$ cat src/rtl/muldiv_unit.sv
// muldiv_unit: iterative multiply/divide unit, one bit of work per clock.
//
// Signed operands are reduced to magnitudes on the start edge. The core then runs
// WIDTH unsigned steps and applies the sign fix-up on the final step:
//   - multiply: shift-add
//   - divide:   restoring shift-subtract
// A divide by zero bypasses the iteration and completes on the next cycle.
//
// Ports:
//   clk_i        system clock, rising edge
//   reset_i      asynchronous active-high reset
//   start_i      request; sampled only in IDLE or DONE
//   op_i         00 UMUL, 01 SMUL, 10 UDIV, 11 SDIV
//   a_i, b_i     multiplicand/dividend, multiplier/divisor
//   busy_o       high while iterating
//   done_o       one-cycle pulse, results valid
//   result_lo_o  product low half / quotient
//   result_hi_o  product high half / remainder
//   divzero_o    last op was a divide with b == 0
//   flags_o      {N, Z, C, V} of the last result (C and V are always 0)
module muldiv_unit #(
    parameter int unsigned WIDTH = 32,
    parameter int unsigned CNT_W = $clog2(WIDTH + 1)
) (
    input  logic             clk_i,
    input  logic             reset_i,
    input  logic             start_i,
    input  logic [1:0]       op_i,
    input  logic [WIDTH-1:0] a_i,
    input  logic [WIDTH-1:0] b_i,
    output logic             busy_o,
    output logic             done_o,
    output logic [WIDTH-1:0] result_lo_o,
    output logic [WIDTH-1:0] result_hi_o,
    output logic             divzero_o,
    output logic [3:0]       flags_o
);

    typedef enum logic [1:0] {StIdle, StRun, StDone} state_e;

    state_e             state_q, state_d;
    logic               div_q, div_d;       // operation is a divide
    logic               neg_q, neg_d;       // result sign sa ^ sb
    logic               dsign_q, dsign_d;   // dividend sign, applied to the remainder
    logic [WIDTH-1:0]   bmag_q, bmag_d;     // |b|
    logic [WIDTH-1:0]   hi_q, hi_d;         // partial product high / partial remainder
    logic [WIDTH-1:0]   lo_q, lo_d;         // multiplier bits / dividend-then-quotient bits
    logic [CNT_W-1:0]   cnt_q, cnt_d;
    logic [WIDTH-1:0]   res_lo_q, res_lo_d;
    logic [WIDTH-1:0]   res_hi_q, res_hi_d;
    logic               divz_q, divz_d;
    logic [3:0]         flags_q, flags_d;

    // Operand conditioning on the start edge
    logic               in_sa, in_sb;
    logic [WIDTH-1:0]   in_amag, in_bmag;

    assign in_sa   = op_i[0] & a_i[WIDTH-1];
    assign in_sb   = op_i[0] & b_i[WIDTH-1];
    assign in_amag = in_sa ? (~a_i + 1'b1) : a_i;
    assign in_bmag = in_sb ? (~b_i + 1'b1) : b_i;

    // Multiply step: conditionally add |b| into the high half, then shift {carry, hi, lo} right
    logic [WIDTH:0]     mul_sum;
    logic [WIDTH-1:0]   mul_hi_nx, mul_lo_nx;

    assign mul_sum   = {1'b0, hi_q} + (lo_q[0] ? {1'b0, bmag_q} : {(WIDTH + 1){1'b0}});
    assign mul_hi_nx = mul_sum[WIDTH:1];
    assign mul_lo_nx = {mul_sum[0], lo_q[WIDTH-1:1]};

    // Divide step: shift the next dividend bit into the remainder and subtract when it fits.
    // The remainder is always below |b|, so the W-bit difference is exact whenever it is kept.
    logic [WIDTH:0]     div_shift;
    logic               div_ge;
    logic [WIDTH-1:0]   div_diff;
    logic [WIDTH-1:0]   div_hi_nx, div_lo_nx;

    assign div_shift = {hi_q, lo_q[WIDTH-1]};
    assign div_ge    = (div_shift >= {1'b0, bmag_q});
    assign div_diff  = div_shift[WIDTH-1:0] - bmag_q;
    assign div_hi_nx = div_ge ? div_diff : div_shift[WIDTH-1:0];
    assign div_lo_nx = {lo_q[WIDTH-2:0], div_ge};

    logic [WIDTH-1:0]   step_hi, step_lo;

    assign step_hi = div_q ? div_hi_nx : mul_hi_nx;
    assign step_lo = div_q ? div_lo_nx : mul_lo_nx;

    // Sign fix-up, applied to the outcome of the final step
    logic [2*WIDTH-1:0] prod_raw, prod_fix;
    logic [WIDTH-1:0]   quo_fix, rem_fix;

    assign prod_raw = {step_hi, step_lo};
    assign prod_fix = neg_q ? (~prod_raw + 1'b1) : prod_raw;
    assign quo_fix  = neg_q ? (~step_lo + 1'b1) : step_lo;
    assign rem_fix  = dsign_q ? (~step_hi + 1'b1) : step_hi;

    // Completion values, committed to the result registers when load_res is set
    logic               load_res;
    logic               fin_div, fin_dz;
    logic [WIDTH-1:0]   fin_lo, fin_hi;

    always_comb begin
        state_d  = state_q;
        div_d    = div_q;
        neg_d    = neg_q;
        dsign_d  = dsign_q;
        bmag_d   = bmag_q;
        hi_d     = hi_q;
        lo_d     = lo_q;
        cnt_d    = cnt_q;
        res_lo_d = res_lo_q;
        res_hi_d = res_hi_q;
        divz_d   = divz_q;
        flags_d  = flags_q;
        load_res = 1'b0;
        fin_div  = 1'b0;
        fin_dz   = 1'b0;
        fin_lo   = '0;
        fin_hi   = '0;

        unique case (state_q)
            StIdle, StDone: begin
                if (start_i) begin
                    if (op_i[1] && (b_i == '0)) begin
                        state_d  = StDone;
                        load_res = 1'b1;
                        fin_div  = 1'b1;
                        fin_dz   = 1'b1;
                        fin_lo   = '1;
                        fin_hi   = a_i;
                    end else begin
                        state_d = StRun;
                        div_d   = op_i[1];
                        neg_d   = in_sa ^ in_sb;
                        dsign_d = in_sa;
                        bmag_d  = in_bmag;
                        hi_d    = '0;
                        lo_d    = in_amag;
                        cnt_d   = CNT_W'(WIDTH);
                    end
                end else if (state_q == StDone) begin
                    state_d = StIdle;
                end
            end
            StRun: begin
                hi_d  = step_hi;
                lo_d  = step_lo;
                cnt_d = cnt_q - CNT_W'(1);
                if (cnt_q == CNT_W'(1)) begin
                    state_d  = StDone;
                    load_res = 1'b1;
                    fin_div  = div_q;
                    if (div_q) begin
                        fin_lo = quo_fix;
                        fin_hi = rem_fix;
                    end else begin
                        fin_lo = prod_fix[WIDTH-1:0];
                        fin_hi = prod_fix[2*WIDTH-1:WIDTH];
                    end
                end
            end
            default: state_d = StIdle;
        endcase

        if (load_res) begin
            res_lo_d = fin_lo;
            res_hi_d = fin_hi;
            divz_d   = fin_dz;
            flags_d  = {fin_div ? fin_lo[WIDTH-1] : fin_hi[WIDTH-1],
                        fin_div ? (fin_lo == '0) : ((fin_lo == '0) && (fin_hi == '0)),
                        2'b00};
        end
    end

    always_ff @(posedge clk_i or posedge reset_i) begin
        if (reset_i) begin
            state_q  <= StIdle;
            div_q    <= 1'b0;
            neg_q    <= 1'b0;
            dsign_q  <= 1'b0;
            bmag_q   <= '0;
            hi_q     <= '0;
            lo_q     <= '0;
            cnt_q    <= '0;
            res_lo_q <= '0;
            res_hi_q <= '0;
            divz_q   <= 1'b0;
            flags_q  <= 4'b0000;
        end else begin
            state_q  <= state_d;
            div_q    <= div_d;
            neg_q    <= neg_d;
            dsign_q  <= dsign_d;
            bmag_q   <= bmag_d;
            hi_q     <= hi_d;
            lo_q     <= lo_d;
            cnt_q    <= cnt_d;
            res_lo_q <= res_lo_d;
            res_hi_q <= res_hi_d;
            divz_q   <= divz_d;
            flags_q  <= flags_d;
        end
    end

    assign busy_o      = (state_q == StRun);
    assign done_o      = (state_q == StDone);
    assign result_lo_o = res_lo_q;
    assign result_hi_o = res_hi_q;
    assign divzero_o   = divz_q;
    assign flags_o     = flags_q;

endmodule
$ cat config.mk
export PLATFORM = ihp-sg13g2
export DESIGN_NAME = muldiv_unit
export DESIGN_NICKNAME = d
export VERILOG_FILES = /design/src/rtl/muldiv_unit.sv
export SDC_FILE = /design/constraint.sdc
export NUM_CORES = 1
export LEC_CHECK = 0
export ABC_CLOCK_PERIOD_IN_PS = 8300
export BUFFER_PORTS_ARGS = -buffer_cell sg13g2_buf_2
export CAP_MARGIN = 10
export CORE_ASPECT_RATIO = 0.8
export CORE_UTILIZATION = 35
export CTS_CLUSTER_SIZE = 6
export DETAILED_ROUTE_END_ITERATION = 12
export GPL_ROUTABILITY_DRIVEN = 1
export GPL_TIMING_DRIVEN = 0
export HOLD_SLACK_MARGIN = 0.03
export PLACE_DENSITY = 0.59
export RECOVER_POWER = 25
export SLEW_MARGIN = 20
export SYNTH_ARGS = -nofsm -noshare
export SYNTH_HDL_FRONTEND = slang
export SYNTH_SLANG_ARGS = --single-unit
$ cat constraint.sdc
create_clock -name clk_i -period 8.3 [get_ports clk_i]
set_clock_uncertainty 0.05 [all_clocks]
set_input_delay 1.66 -clock clk_i [delete_from_list [all_inputs] [get_ports clk_i]]
set_output_delay 1.66 -clock clk_i [all_outputs]
set_load 0.01 [all_outputs]
==> Yosys cells after proc, flatten, opt, wreduce, memory -nomap -nowiden <==
Cells that the tools add are included.
Widths: inputs -> output; s select.
{ "classes": {"addsub": 8, "magnitude_cmp": 1, "n_eq_ne": 7, "n_mux": 42, "n_bitwise": 9, "reduce_logical": 11} }
{ "op_table": {"columns": ["cell", "n"], "rows": [
  ["$mux 32", 20],
  ["$pmux 32 s2", 4],
  ["$add 32x1->32 const B", 4],
  ["$not 32->32", 4],
  ["$logic_not 32->1", 3],
  ["$add 64x1->64 const B", 1],
  ["$mux 64", 1],
  ["$not 64->64", 1],
  ["$add 32x32->33", 1],
  ["$ge 33x32->1", 1],
  ["$sub 32x32->32", 1],
  ["$mux 6", 2],
  ["$pmux 6 s2", 1],
  ["$mux 2", 4],
  ["$mux 1", 7],
  ["$eq 6x1->1 const B", 1],
  ["$reduce_and 3->1", 2],
  ["$sub 6x1->6 const B", 1],
  ["$ne 2x2->1 const B", 2],
  ["$pmux 1 s2", 2],
  ["$pmux 2 s2", 1],
  ["$ne 3x3->1 const B", 1],
  ["$and 1x1->1", 2],
  ["$eq 2x1->1 const B", 1],
  ["9 further kinds", 10]
]} }
{ "word_totals": {"register_bits": 174, "input_bits": 69, "elab_cells": 90} }

==> Longest topological paths before layout <==
Gate-level depths: netlist of run 1.
{ "logic_depth": {"depth_word": 12, "depth_mapped": 27, "mapped_depth_nobuf": 17} }

==> Worst setup path before layout of run 1 <==
Ideal clock, no wire load.
{ "synth_path": {"path_kind": "input-to-reg", "from": "in a_i[0]", "to": "reg lo_q[30]", "setup_time_ns": 0.128, "t_arrival_ns": 4.070, "setup_slack_ns": 4.051, "stages": 22, "path_buffers": 5, "cell_sequence": "buf_1 or3_1 buf_1 nor4_1 nand2b_1 or4_1 buf_1 nor4_1 nor2b_1 nor2b_1 nand2b_1 nor4_1 nand2b_1 or2_1 buf_1 or4_1 buf_1 o21ai_1 xor2_1 o21ai_1 nand2_1 o21ai_1"} }
{ "synth_via": {"elab_chain_cells": 6} }
{ "synth_lines": {"columns": ["element", "line_no", "text"], "rows": [
  ["from (decl)", "29", "input logic [WIDTH-1:0] a_i,"],
  ["$not 32->32", "60", "assign in_amag = in_sa ? (~a_i + 1'b1) : a_i;"],
  ["$add 32x1->32", "60", null],
  ["$mux 32", "60", null],
  ["$mux 32", "125", "if (op_i[1] && (b_i == '0)) begin"],
  ["$mux 32", "124", "if (start_i) begin"],
  ["$pmux 32 s2", "122", "unique case (state_q)"],
  ["to (signal assigned)", "197", "lo_q <= lo_d;"],
  ["to (decl)", "47", "logic [WIDTH-1:0] lo_q, lo_d;"]
]} }
No other way between the ends. The select of a mux whose other input is x is not followed.
A chain may end at the register's enable or synchronous reset.

==> Worst setup path in the final report of run 1 <==
{ "layout_path": {"from": "reg div_q", "to": "reg flags_q[2] (netlist: flags_o[2])"} }
{ "layout_via": {"elab_chain_cells": 10, "word_cells_on_any_way": 23, "cone_classes": "add/sub: 3; mux: 14; bitwise: 3; reduce/logical: 3"} }
{ "layout_lines": {"columns": ["element", "line_no", "text"], "rows": [
  ["from (decl)", "42", "logic div_q, div_d;"],
  ["from (signal assigned)", "192", "div_q <= div_d;"],
  ["$mux 32 (on tied branches)", "87, 86", null],
  ["$not 64->64, or another cell as far along", "94", "assign prod_fix = neg_q ? (~prod_raw + 1'b1) : prod_raw;"],
  ["$add 64x1->64, or another cell as far along", "94", null],
  ["$mux 64, or another cell as far along", "94", null],
  ["$mux 32", "154", "if (div_q) begin"],
  ["$mux 32", "150", "if (cnt_q == CNT_W'(1)) begin"],
  ["$pmux 32 s2", "122", null],
  ["$logic_not 32->1", "171", "fin_div ? (fin_lo == '0) : ((fin_lo == '0) && (fin_hi == '0)),"],
  ["$logic_and 1x1->1", "171", null],
  ["$mux 1 (*)", "171", null],
  ["to (signal assigned)", "202", "flags_q <= flags_d;"],
  ["to (decl)", "52", "logic [3:0] flags_q, flags_d;"]
]} }
Mark *: on every way between the ends. The rest lies on a longest branch, timed or not.

==> metrics.md, run 1 <==
| Metric | Value |
|---|---|
| Status | `finished, violations left` |
| Failing checks | `max-fanout violations` |
| Slowest cell on crit path | `buf_1` |
| Metal4 wire length | `7260 µm` |
| Top fanout value on the critical path | `8` |
| Register area share after synthesis | `24.7%` |
| Fin. max-slew vios | `0` |
| Hold Vio Cnt, Final | `0` |
| Final ANT Viol Nets | `0` |
| Die area | `122000 µm²` |
| Initial antenna violation count | `0` |
| DR pass1 iterations | `7` |
| Worst Tran Pin Value | `0.738 ns` |
| Leak Pwr | `3780 nW` |
| Fin nets | `3271` |
| Hold Crit Start | `result_lo_o[11]` |
| Yosys reg bits | `174` |
| Syn_area_per_cell | `12.1 µm²` |
| H-tree levels | `5` |
| DP HPWL | `105000 µm` |
| Final wirelength | `126000 µm` |
| Top_reg_cell synth | `dfrbpq_1` |
| Clock sink count | `174` |
| Minimum clock period | `6.65 ns` |
| GPL Wtd Cong | `0.555` |
| Synthesized area | `34500 µm²` |
| Hold buffers post-CTS | `0` |
| Pre-CTS WS | `1.96 ns` |
| CTS Buf Count | `49` |
| Metal2 Routed Length | `51100 µm` |
| Placed Instance Area | `36900 µm²` |
| Reg2Reg Depth | `29` |
| DR WL/cell | `39.1 µm` |
| Max-fanout violation count | `1` |
| Setup TNS | `0 ns` |
| Fin worst setup slack | `1.65 ns` |
| Setup Buffers After CTS | `0` |
| Hold path cells | `2` |
| HP Class | `flip-flop to flip-flop` |
| Inst Count DP | `3151` |
| Area grow syn2layout | `13.6%` |
| Most frequent cells in the layout | `492 x buf_1, 321 x nand2_1, 275 x o21ai_1` |
| Most common cell after layout, fill and taps aside | `buf_1` |
| Buf+Inv Stages, Crit Path | `19` |
| Total GRT Usage | `13.1%` |
| Crit path launch type | `flip-flop` |
| DRC viols | `0` |
| Cells resized by post-CTS repair | `0` |
| Power density of the placed cells | `145 nW/µm²` |
| FF-to-FF setup slack | `1.65 ns` |
| Pin count of the biggest net entering global routing | `17` |
| Arrival @ worst endpoint | `6.78 ns` |
| Row count | `73` |
| Clock Latency Late Sink | `0.31 ns` |
| Metal3 WL | `64300 µm` |
| Highest clock rate | `150 MHz` |
| Worst path top cell family by delay | `buffers and inverters` |
| Worst-path clk slew | `0.02 ns` |
| Grt total ovfl | `0` |
| Reg2reg start | `div_q` |
| Layout fillers | `6330` |
| CP Capture Type | `flip-flop` |
| Final setup vio count | `0` |
| Final Cycle Share | `80.1%` |
| Ant. Diodes | `0` |
| Chip height | `316 µm` |
| Unrepaired setup endpoints after global routing | `no` |
| Clk root buf | `buf_16` |
| Vias in the first global route | `21900` |
| Core Area | `96700 µm²` |
| Initial DRC Count | `1806` |
| Required time worst endpoint | `8.43 ns` |
| I/O pins | `140` |
| Initial Utilization | `35.6%` |
| Relative slew slack | `70.5%` |
| CTS Buffer Depth | `3` |
| Mapped Cells | `2838` |
| IR drop worst, VDD | `3.23 mV` |
| Via-per-instance ratio | `6.95` |
| Final Cell Area | `39100 µm²` |
| Max Cap Violations | `0` |
| Warnings, synthesis | `1` |
| Die X | `386 µm` |
| TritonCTS clock tree | `done` |
| Fin cells | `3214` |
| Post-synthesis cell type count | `40` |
| Hold Path Sink | `result_lo_o[11]` |
| Vias | `22300` |
| Worst path most repeated cell | `buf_1` |
| First-pass GRT wire length | `176000 µm` |
| Worst r2r dst | `flags_o[2]` |
| Critical path's largest stage delay | `0.36 ns` |
| # Taps | `0` |
| Share of layout cells above drive strength 1 | `8.81%` |
| # port buffers | `114` |
| Setup CP Type | `flip-flop to flip-flop` |
-- metrics by stage --
stage	hold WS, ns	total power (W)	utilization (%)
3_5_place_dp	0.233	0.00432	38.2
6_report	0.242	0.00568	40.5
4_1_cts	0.239	0.00556	40.6
5_1_grt	0.254	0.00593	40.5
2_1_floorplan	0.219	0.00342	-
3_3_place_gp	0.231	0.00425	36.7
-- how the worst max path moves through the flow --
stage	from	to	slack [ns]	cells past startpoint
2_1_floorplan	reset_i	bmag_q[0]	3.43	1
3_3_place_gp	reset_i	bmag_q[7]	1.79	2
3_5_place_dp	div_q	flags_o[2]	1.96	29
4_1_cts	div_q	flags_o[2]	1.98	29
5_1_grt	div_q	flags_o[2]	1.57	29
6_report	div_q	flags_o[2]	1.65	29
-- power by group --
part	switching, W	total, W	internal, W
clock network	0.000370	0.00123	0.000861
logic	0.00197	0.00310	0.00113
registers	0.0000512	0.00136	0.00130
-- layer usage --
metal,track usage [%],share of wire [%],vias up
Metal4,0.764,5.8,116
Metal1,-,-,10600
Metal3,24.7,51,983
Metal5,0.930,2.3,-
Metal2,26.0,41,10700
-- worst min-delay path, stage by stage, from the launching register on --
cell and delay [ns]:
dfrbpq_1 0.17, inv_1 0.03, a21oi_1 0.05
-- state kept, by name, indices dropped and copies added, names as in the netlist --
name and cells:
neg_q 1, state_q 2, hi_q 32, dsign_q 1, div_q 1, result_lo_o 32, cnt_q 6, lo_q 32
divzero_o 1, result_hi_o 32, bmag_q 32, flags_o 2
-- logic make-up after synthesis --
group / after synthesis / share of synthesized area [%]
xor gates and xnor gates: 178 / 7.50
and+or+nand+nor: 1226 / 31.8
buffers and inverters: 498 / 12.1
AOI/OAI and AO/OA: 695 / 20.3
DFF: 174 / 24.7
other: 1 / 0.0211
muxes: 66 / 3.48
-- cell type report --
| type | instances | area, µm² | area share (%) |
|---|---|---|---|
| Multi-Input combinational cell | 2165 | 21700 | 55.6 |
| Tie cell | 2 | 14.5 | 0.0371 |
| Clock inverter | 14 | 76.2 | 0.195 |
| Sequential cell | 174 | 8520 | 21.8 |
| Inverter | 109 | 599 | 1.53 |
| Buffer | 389 | 3590 | 9.16 |
| Timing Repair Buffer | 312 | 2370 | 6.06 |
| Clock buffer | 49 | 2220 | 5.68 |
-- cell usage after synthesis (45+ instances only) --
cell      count  area share [%]
nand2_1     321             6.8
o21ai_1     275             7.2
nor2_1      258             5.4
buf_1       240             5.1
a21oi_1     214             5.6
dfrbpq_1    174              25
nand3_1     125             3.3
xnor2_1     113             4.8
inv_1       106             1.7
buf_2       101             2.7
a22oi_1      88             2.8
nand2b_1     72             1.9
nor3_1       68             1.8
mux2_1       65             3.4
xor2_1       65             2.7
a221oi_1     62             2.6
nor2b_1      59             1.6
nand4_1      58             1.8
a21o_1       52             1.9
and2_1       49             1.3
nor4_1       45             1.4
(Power assumes the default switching activity.)
==> run 2, diff against run 1 <==
- ABC_CLOCK_PERIOD_IN_PS: 8300 -> 5650
- PLACE_DENSITY: 0.59 -> 0.6
- clock period: 8.3 -> 5.65 ns (I/O delays scaled with it)
==> run 2 against run 1 <==
Against the previous run:
- the run still ends with max-fanout violations unresolved
- cell area grew 0.15%
- register-to-register slack lost 1.5 ns
- die area unchanged
- critical path type unchanged
- worst setup slack lost 1.5 ns
- sequential power up 46%
- highest routed layer unchanged
- final cell count did not move
- critical path depth is the same
- sequential share of layout area barely moved
- largest power group unchanged
- total power rose by 47%
==> metrics.md, run 2 (synthesized netlist as in run 1, its figures left out) <==
| Metric | Value |
|---|---|
| Required time worst endpoint | `5.79 ns (-2.64 ns)` |
| Crit path launch type | `flip-flop` |
| Initial DRC Count | `1771 (-1.9%)` |
| Worst path top cell family by delay | `buffers and inverters` |
| Most frequent cells in the layout | `462 x buf_1, 321 x nand2_1, 275 x o21ai_1` |
| DR pass1 iterations | `5 (-2)` |
| Via-per-instance ratio | `7.03 (+1.2%)` |
| Highest clock rate | `181 MHz (+21%)` |
| Pin count of the biggest net entering global routing | `17 (unchanged)` |
| Final Cycle Share | `97.7% (+18 points)` |
| Worst Tran Pin Value | `0.731 ns (-0.00775 ns)` |
| Row count | `73 (unchanged)` |
| Fin. max-slew vios | `0 (unchanged)` |
| Initial antenna violation count | `0 (unchanged)` |
| DP HPWL | `104000 µm (-1.0%)` |
| Worst path most repeated cell | `buf_2` |
| Relative slew slack | `70.9% (+0.31 points)` |
| TritonCTS clock tree | `done` |
| Status | `finished, violations left` |
| Setup CP Type | `flip-flop to flip-flop` |
| Final ANT Viol Nets | `0 (unchanged)` |
| Hold buffers post-CTS | `0 (unchanged)` |
| CP Capture Type | `flip-flop` |
| CTS Buf Count | `49 (unchanged)` |
| Hold Vio Cnt, Final | `0 (unchanged)` |
| Reg2Reg Depth | `29 (unchanged)` |
| Vias | `22600 (+1.2%)` |
| Die X | `386 µm (unchanged)` |
| Stages on the worst setup path | `29 (unchanged)` |
| Final wirelength | `125000 µm (-0.47%)` |
| Most common cell after layout, fill and taps aside | `buf_1` |
| Slowest cell on crit path | `nor4_1` |
| Clk root buf | `buf_16` |
| Share of layout cells above drive strength 1 | `9.74% (+0.93 points)` |
| # Taps | `0 (unchanged)` |
| Buf+Inv Stages, Crit Path | `19 (unchanged)` |
| DR WL/cell | `38.9 µm (-0.47%)` |
| Die area | `122000 µm² (unchanged)` |
| H-tree levels | `5 (unchanged)` |
| Core Area | `96700 µm² (unchanged)` |
| Fin worst setup slack | `0.132 ns (-1.52 ns)` |
| HP Class | `flip-flop to flip-flop` |
| Worst-path clk slew | `0.02 ns (about the same)` |
| Clock sink count | `174 (unchanged)` |
| Unrepaired setup endpoints after global routing | `no` |
| Pre-CTS WS | `-0.794 ns (-2.76 ns)` |
| Max Cap Violations | `0 (unchanged)` |
| Setup TNS | `0 ns (unchanged)` |
| Grt Metal4 use | `0.590% (-0.17 points)` |
| Grt total ovfl | `0 (unchanged)` |
| GPL Wtd Cong | `0.525 (-5.4%)` |
| # port buffers | `114 (unchanged)` |
| Total GRT Usage | `13.1% (-0.021 points)` |
| Chip height | `316 µm (unchanged)` |
| Area grow syn2layout | `13.8%` |
| DRC viols | `0 (unchanged)` |
| CTS Buffer Depth | `3 (unchanged)` |
| Routing usage on Metal2 | `26.0% (about the same)` |
| Clock Latency Late Sink | `0.32 ns (about the same)` |
| Leak Pwr | `3770 nW (-0.24%)` |
| Final Util | `40.5% (+0.062 points)` |
| Power density of the placed cells | `213 nW/µm² (+47%)` |
| Failing checks | `max-fanout violations` |
| Top fanout value on the critical path | `8 (unchanged)` |
| Max-fanout violation count | `1 (unchanged)` |
| Arrival @ worst endpoint | `5.66 ns (-1.12 ns)` |
| GRT Metal3 Usage | `25.1% (+0.41 points)` |
| Hold path cells | `2 (unchanged)` |
| Initial Utilization | `35.6% (unchanged)` |
| Final setup vio count | `0 (unchanged)` |
| Critical path's largest stage delay | `0.26 ns (-0.10 ns)` |
| IR drop worst, VDD | `10.4 mV (+220%)` |
| Fin nets | `3271 (unchanged)` |
| Vias in the first global route | `22100 (+1.0%)` |
| Ant. Diodes | `0 (unchanged)` |
| GRT Max-Usage Layer | `Metal2` |
| Minimum clock period | `5.52 ns (-1.13 ns)` |
| First-pass GRT wire length | `177000 µm (+0.47%)` |
| I/O pins | `140 (unchanged)` |
run 2: report_power, final:
group	switching (W)	internal, W	total (W)
combinational	0.00290	0.00166	0.00455
clock	0.000536	0.00126	0.00180
sequential	0.0000769	0.00192	0.00199
total	0.00351	0.00484	0.00835
run 2: per-layer routing:
metal / wire length (µm) / part of all wire [%]
Metal2: 49800 / 40
Metal5: 2460 / 2.0
Metal4: 7810 / 6.2
Metal3: 65000 / 52
run 2: final timing paths:
| kind | start | end | slack, ns |
|---|---|---|---|
| worst min-delay path | result_hi_o[2] | result_hi_o[2] | 0.25 |
| max in group asynchronous | reset_i | hi_q[29] | 3.41 |
| worst max-delay path | div_q | flags_o[2] | 0.13 |
| worst min register to register | result_hi_o[2] | result_hi_o[2] | 0.25 |
| worst max register to register | div_q | flags_o[2] | 0.13 |
| min in group asynchronous | reset_i | result_lo_o[3] | 1.44 |
run 2: timing repair:
item	in CTS	in global routing
setup buffers	0	0
resized for setup	6	3
endpoints found under the setup margin	8	1
run 2: tightest hold or removal path: cells and delay by family (launching register included):
| kind | cells | cell delay, ns |
|---|---|---|
| buffers and inverters | 1 | 0.04 |
| AO/OA/AOI/OAI | 1 | 0.05 |
| flip-flops | 1 | 0.17 |
run 2: per-stage QoR:
stage	power, W	cells	area, µm²	hold WS (ns)
2_1_floorplan	0.00502	2839	34500	0.219
3_3_place_gp	0.00621	2953	35500	0.235
3_5_place_dp	0.00634	3151	36900	0.241
4_1_cts	0.00816	3214	39200	0.248
5_1_grt	0.00871	3214	39200	0.257
6_report	0.00835	3214	39200	0.247
run 2: cell type report:
cell class	instances	area (µm²)
clock buffers	49	2220
tie cells	2	14.5
inverters	109	599
fillers	6327	57500
repair buffers	312	2430
plain buffers	389	3590
clock inverters	14	76.2
flip-flops and latches	174	8520
multi-input cells	2165	21700
==> run 3, diff against run 2 <==
- CORE_ASPECT_RATIO: 0.8 -> unset
- CORE_UTILIZATION: 35 -> 55
- PLACE_DENSITY: 0.6 -> 0.85
==> run 3 against run 2 <==
Against the previous run:
- the flow still finishes with violations (max-fanout violations)
- non-clock buffer count fell by 2
- worst setup slack improved by 0.072 ns
- highest routed layer unchanged
- utilization rose by 22 points
==> metrics.md, run 3 (synthesized netlist as in run 1, its figures left out) <==
| Metric | Value |
|---|---|
| Stages on the worst setup path | `28 (-3.4%)` |
| Max Cap Violations | `0 (unchanged)` |
| IR drop worst, VDD | `5.19 mV (-50%)` |
| Chip height | `285 µm (-9.6%)` |
| Die X | `285 µm (-26%)` |
| Total GRT Usage | `17.5% (+4.4 points)` |
| # Taps | `0 (unchanged)` |
| Via-per-instance ratio | `7.45 (+6.0%)` |
| Final ANT Viol Nets | `0 (unchanged)` |
| Most common cell after layout, fill and taps aside | `buf_1` |
| Failing checks | `max-fanout violations` |
| Inst Count DP | `3149 (-0.063%)` |
| Power density of the placed cells | `201 nW/µm² (-5.6%)` |
| Hold buffers post-CTS | `0 (unchanged)` |
| Fin nets | `3269 (-0.061%)` |
| Initial Utilization | `56.2% (+21 points)` |
| Worst Tran Pin Value | `0.751 ns (+0.0203 ns)` |
| DR pass1 iterations | `7 (+2)` |
| CTS Buffer Depth | `3 (unchanged)` |
| Hold Vio Cnt, Final | `0 (unchanged)` |
| Worst path top cell family by delay | `buffers and inverters` |
| Clk root buf | `buf_8` |
| Setup CP Type | `flip-flop to flip-flop` |
| Pre-CTS WS | `-0.0707 ns (+0.723 ns)` |
| Status | `finished, violations left` |
| H-tree levels | `5 (unchanged)` |
| Fin. max-slew vios | `0 (unchanged)` |
| DR WL/cell | `34.7 µm (-11%)` |
| # port buffers | `114 (unchanged)` |
| Max-fanout violation count | `1 (unchanged)` |
| Die area | `81400 µm² (-33%)` |
| CTS Buf Count | `49 (unchanged)` |
| Core Area | `61300 µm² (-37%)` |
| Area grow syn2layout | `11.8%` |
| DP HPWL | `90900 µm (-12%)` |
| Final setup vio count | `0 (unchanged)` |
| Crit path launch type | `flip-flop` |
| Slowest cell on crit path | `nand4_1` |
| Final Cycle Share | `96.4% (-1.3 points)` |
| Required time worst endpoint | `5.85 ns (+0.06 ns)` |
| TritonCTS clock tree | `done` |
| Worst path most repeated cell | `buf_2` |
| Grt total ovfl | `0 (unchanged)` |
| Buf+Inv Stages, Crit Path | `18 (-1)` |
| HP Class | `flip-flop to flip-flop` |
| Reg2reg start | `div_q` |
| Fin cells | `3212 (-0.062%)` |
| Pin count of the biggest net entering global routing | `17 (unchanged)` |
| Final wirelength | `111000 µm (-11%)` |
| Initial antenna violation count | `0 (unchanged)` |
| Share of layout cells above drive strength 1 | `10.6% (+0.91 points)` |
| Leak Pwr | `1640 nW (-56%)` |
| Worst r2r dst | `flags_o[2]` |
| Arrival @ worst endpoint | `5.65 ns (about the same)` |
| Fin worst setup slack | `0.204 ns (+0.0718 ns)` |
| I/O pins | `140 (unchanged)` |
| CP Capture Type | `flip-flop` |
| Final Cell Area | `38500 µm² (-1.7%)` |
| Final Util | `62.8% (+22 points)` |
| Placed Instance Area | `36900 µm² (about the same)` |
| Vias | `23900 (+5.9%)` |
| Highest clock rate | `184 MHz (+1.3%)` |
| FF-to-FF setup slack | `0.20 ns (+0.07 ns)` |
| Worst-path clk slew | `0.03 ns (about the same)` |
| Top fanout value on the critical path | `8 (unchanged)` |
| DRC viols | `0 (unchanged)` |
| Row count | `65 (-11%)` |
| Clock Latency Late Sink | `0.40 ns (+0.08 ns)` |
| Initial DRC Count | `2668 (+51%)` |
| Critical path's largest stage delay | `0.32 ns (+0.06 ns)` |
| Clock sink count | `174 (unchanged)` |
| First-pass GRT wire length | `163000 µm (-7.8%)` |
| Unrepaired setup endpoints after global routing | `no` |
| Worst setup path startpoint | `div_q` |
| Relative slew slack | `70.0% (-0.81 points)` |
| Ant. Diodes | `0 (unchanged)` |
| Reg2Reg Depth | `28 (-3.4%)` |
| Minimum clock period | `5.45 ns (-0.0718 ns)` |
| Most frequent cells in the layout | `431 x buf_1, 321 x nand2_1, 275 x o21ai_1` |
| GPL Wtd Cong | `0.585 (+12%)` |
| Vias in the first global route | `21700 (-1.5%)` |
| Worst setup endpoint | `flags_o[2]` |
[run 3: changes by cell type in the layout (fill, tap and decap cells not counted)]
cell    before  now
buf_16      50   17
buf_8       22   55
buf_1      462  431
buf_2      190  220
buf_4       26   25
[run 3: layout make-up]
class | instances | area (µm²)
clock inverters | 14 | 76.2
inverters | 109 | 599
multi-input cells | 2165 | 21700
tie cells | 2 | 14.5
fillers | 3335 | 22800
clock buffers | 49 | 1500
repair buffers | 310 | 2470
flip-flops and latches | 174 | 8520
plain buffers | 389 | 3590
[run 3: metal layers]
| metal | track usage [%] | wire length [µm] |
|---|---|---|
| Metal5 | 0.467 | 2200 |
| Metal4 | 3.66 | 16100 |
| Metal3 | 28.3 | 49000 |
| Metal2 | 38.8 | 44000 |
[run 3: per-stage QoR]
stage | hold WS, ns | TNS (ns) | total power [W]
final | 0.250 | 0 | 0.00774
after global routing | 0.261 | 0 | 0.00806
after CTS | 0.249 | 0 | 0.00753
after detailed placement | 0.238 | -0.0707 | 0.00621
after global placement | 0.230 | 0 | 0.00596
after floorplan | 0.219 | 0 | 0.00502
[run 3: how the worst min path moves through the flow]
stage                          from         endpoint  slack (ns)  depth (start not counted)
floorplan                  cnt_q[3]         cnt_q[3]        0.22                          1
global placement    result_hi_o[14]  result_hi_o[14]        0.23                          2
detailed placement  result_hi_o[14]  result_hi_o[14]        0.24                          2
CTS                 result_lo_o[11]  result_lo_o[11]        0.25                          2
global route        result_lo_o[11]  result_lo_o[11]        0.26                          2
finish              result_lo_o[11]  result_lo_o[11]        0.25                          2
[run 3: where the power goes]
part | total (W) | switching (W) | internal, W
combinational | 0.00444 | 0.00278 | 0.00165
clock | 0.00131 | 0.000463 | 0.000850
sequential | 0.00199 | 0.0000797 | 0.00191
total | 0.00774 | 0.00332 | 0.00442
[run 3: timing repair]
item,4_1_cts,5_1_grt
setup buffers,0,0
cloned,0,0
setup endpoints to repair,1,2
gates resized for setup,1,4
[run 3: worst min-delay path, delay by kind of cell, from the launching register on]
family	cells	cell delay, ns
buf+inv	1	0.03
compound gates	1	0.05
flops	1	0.18
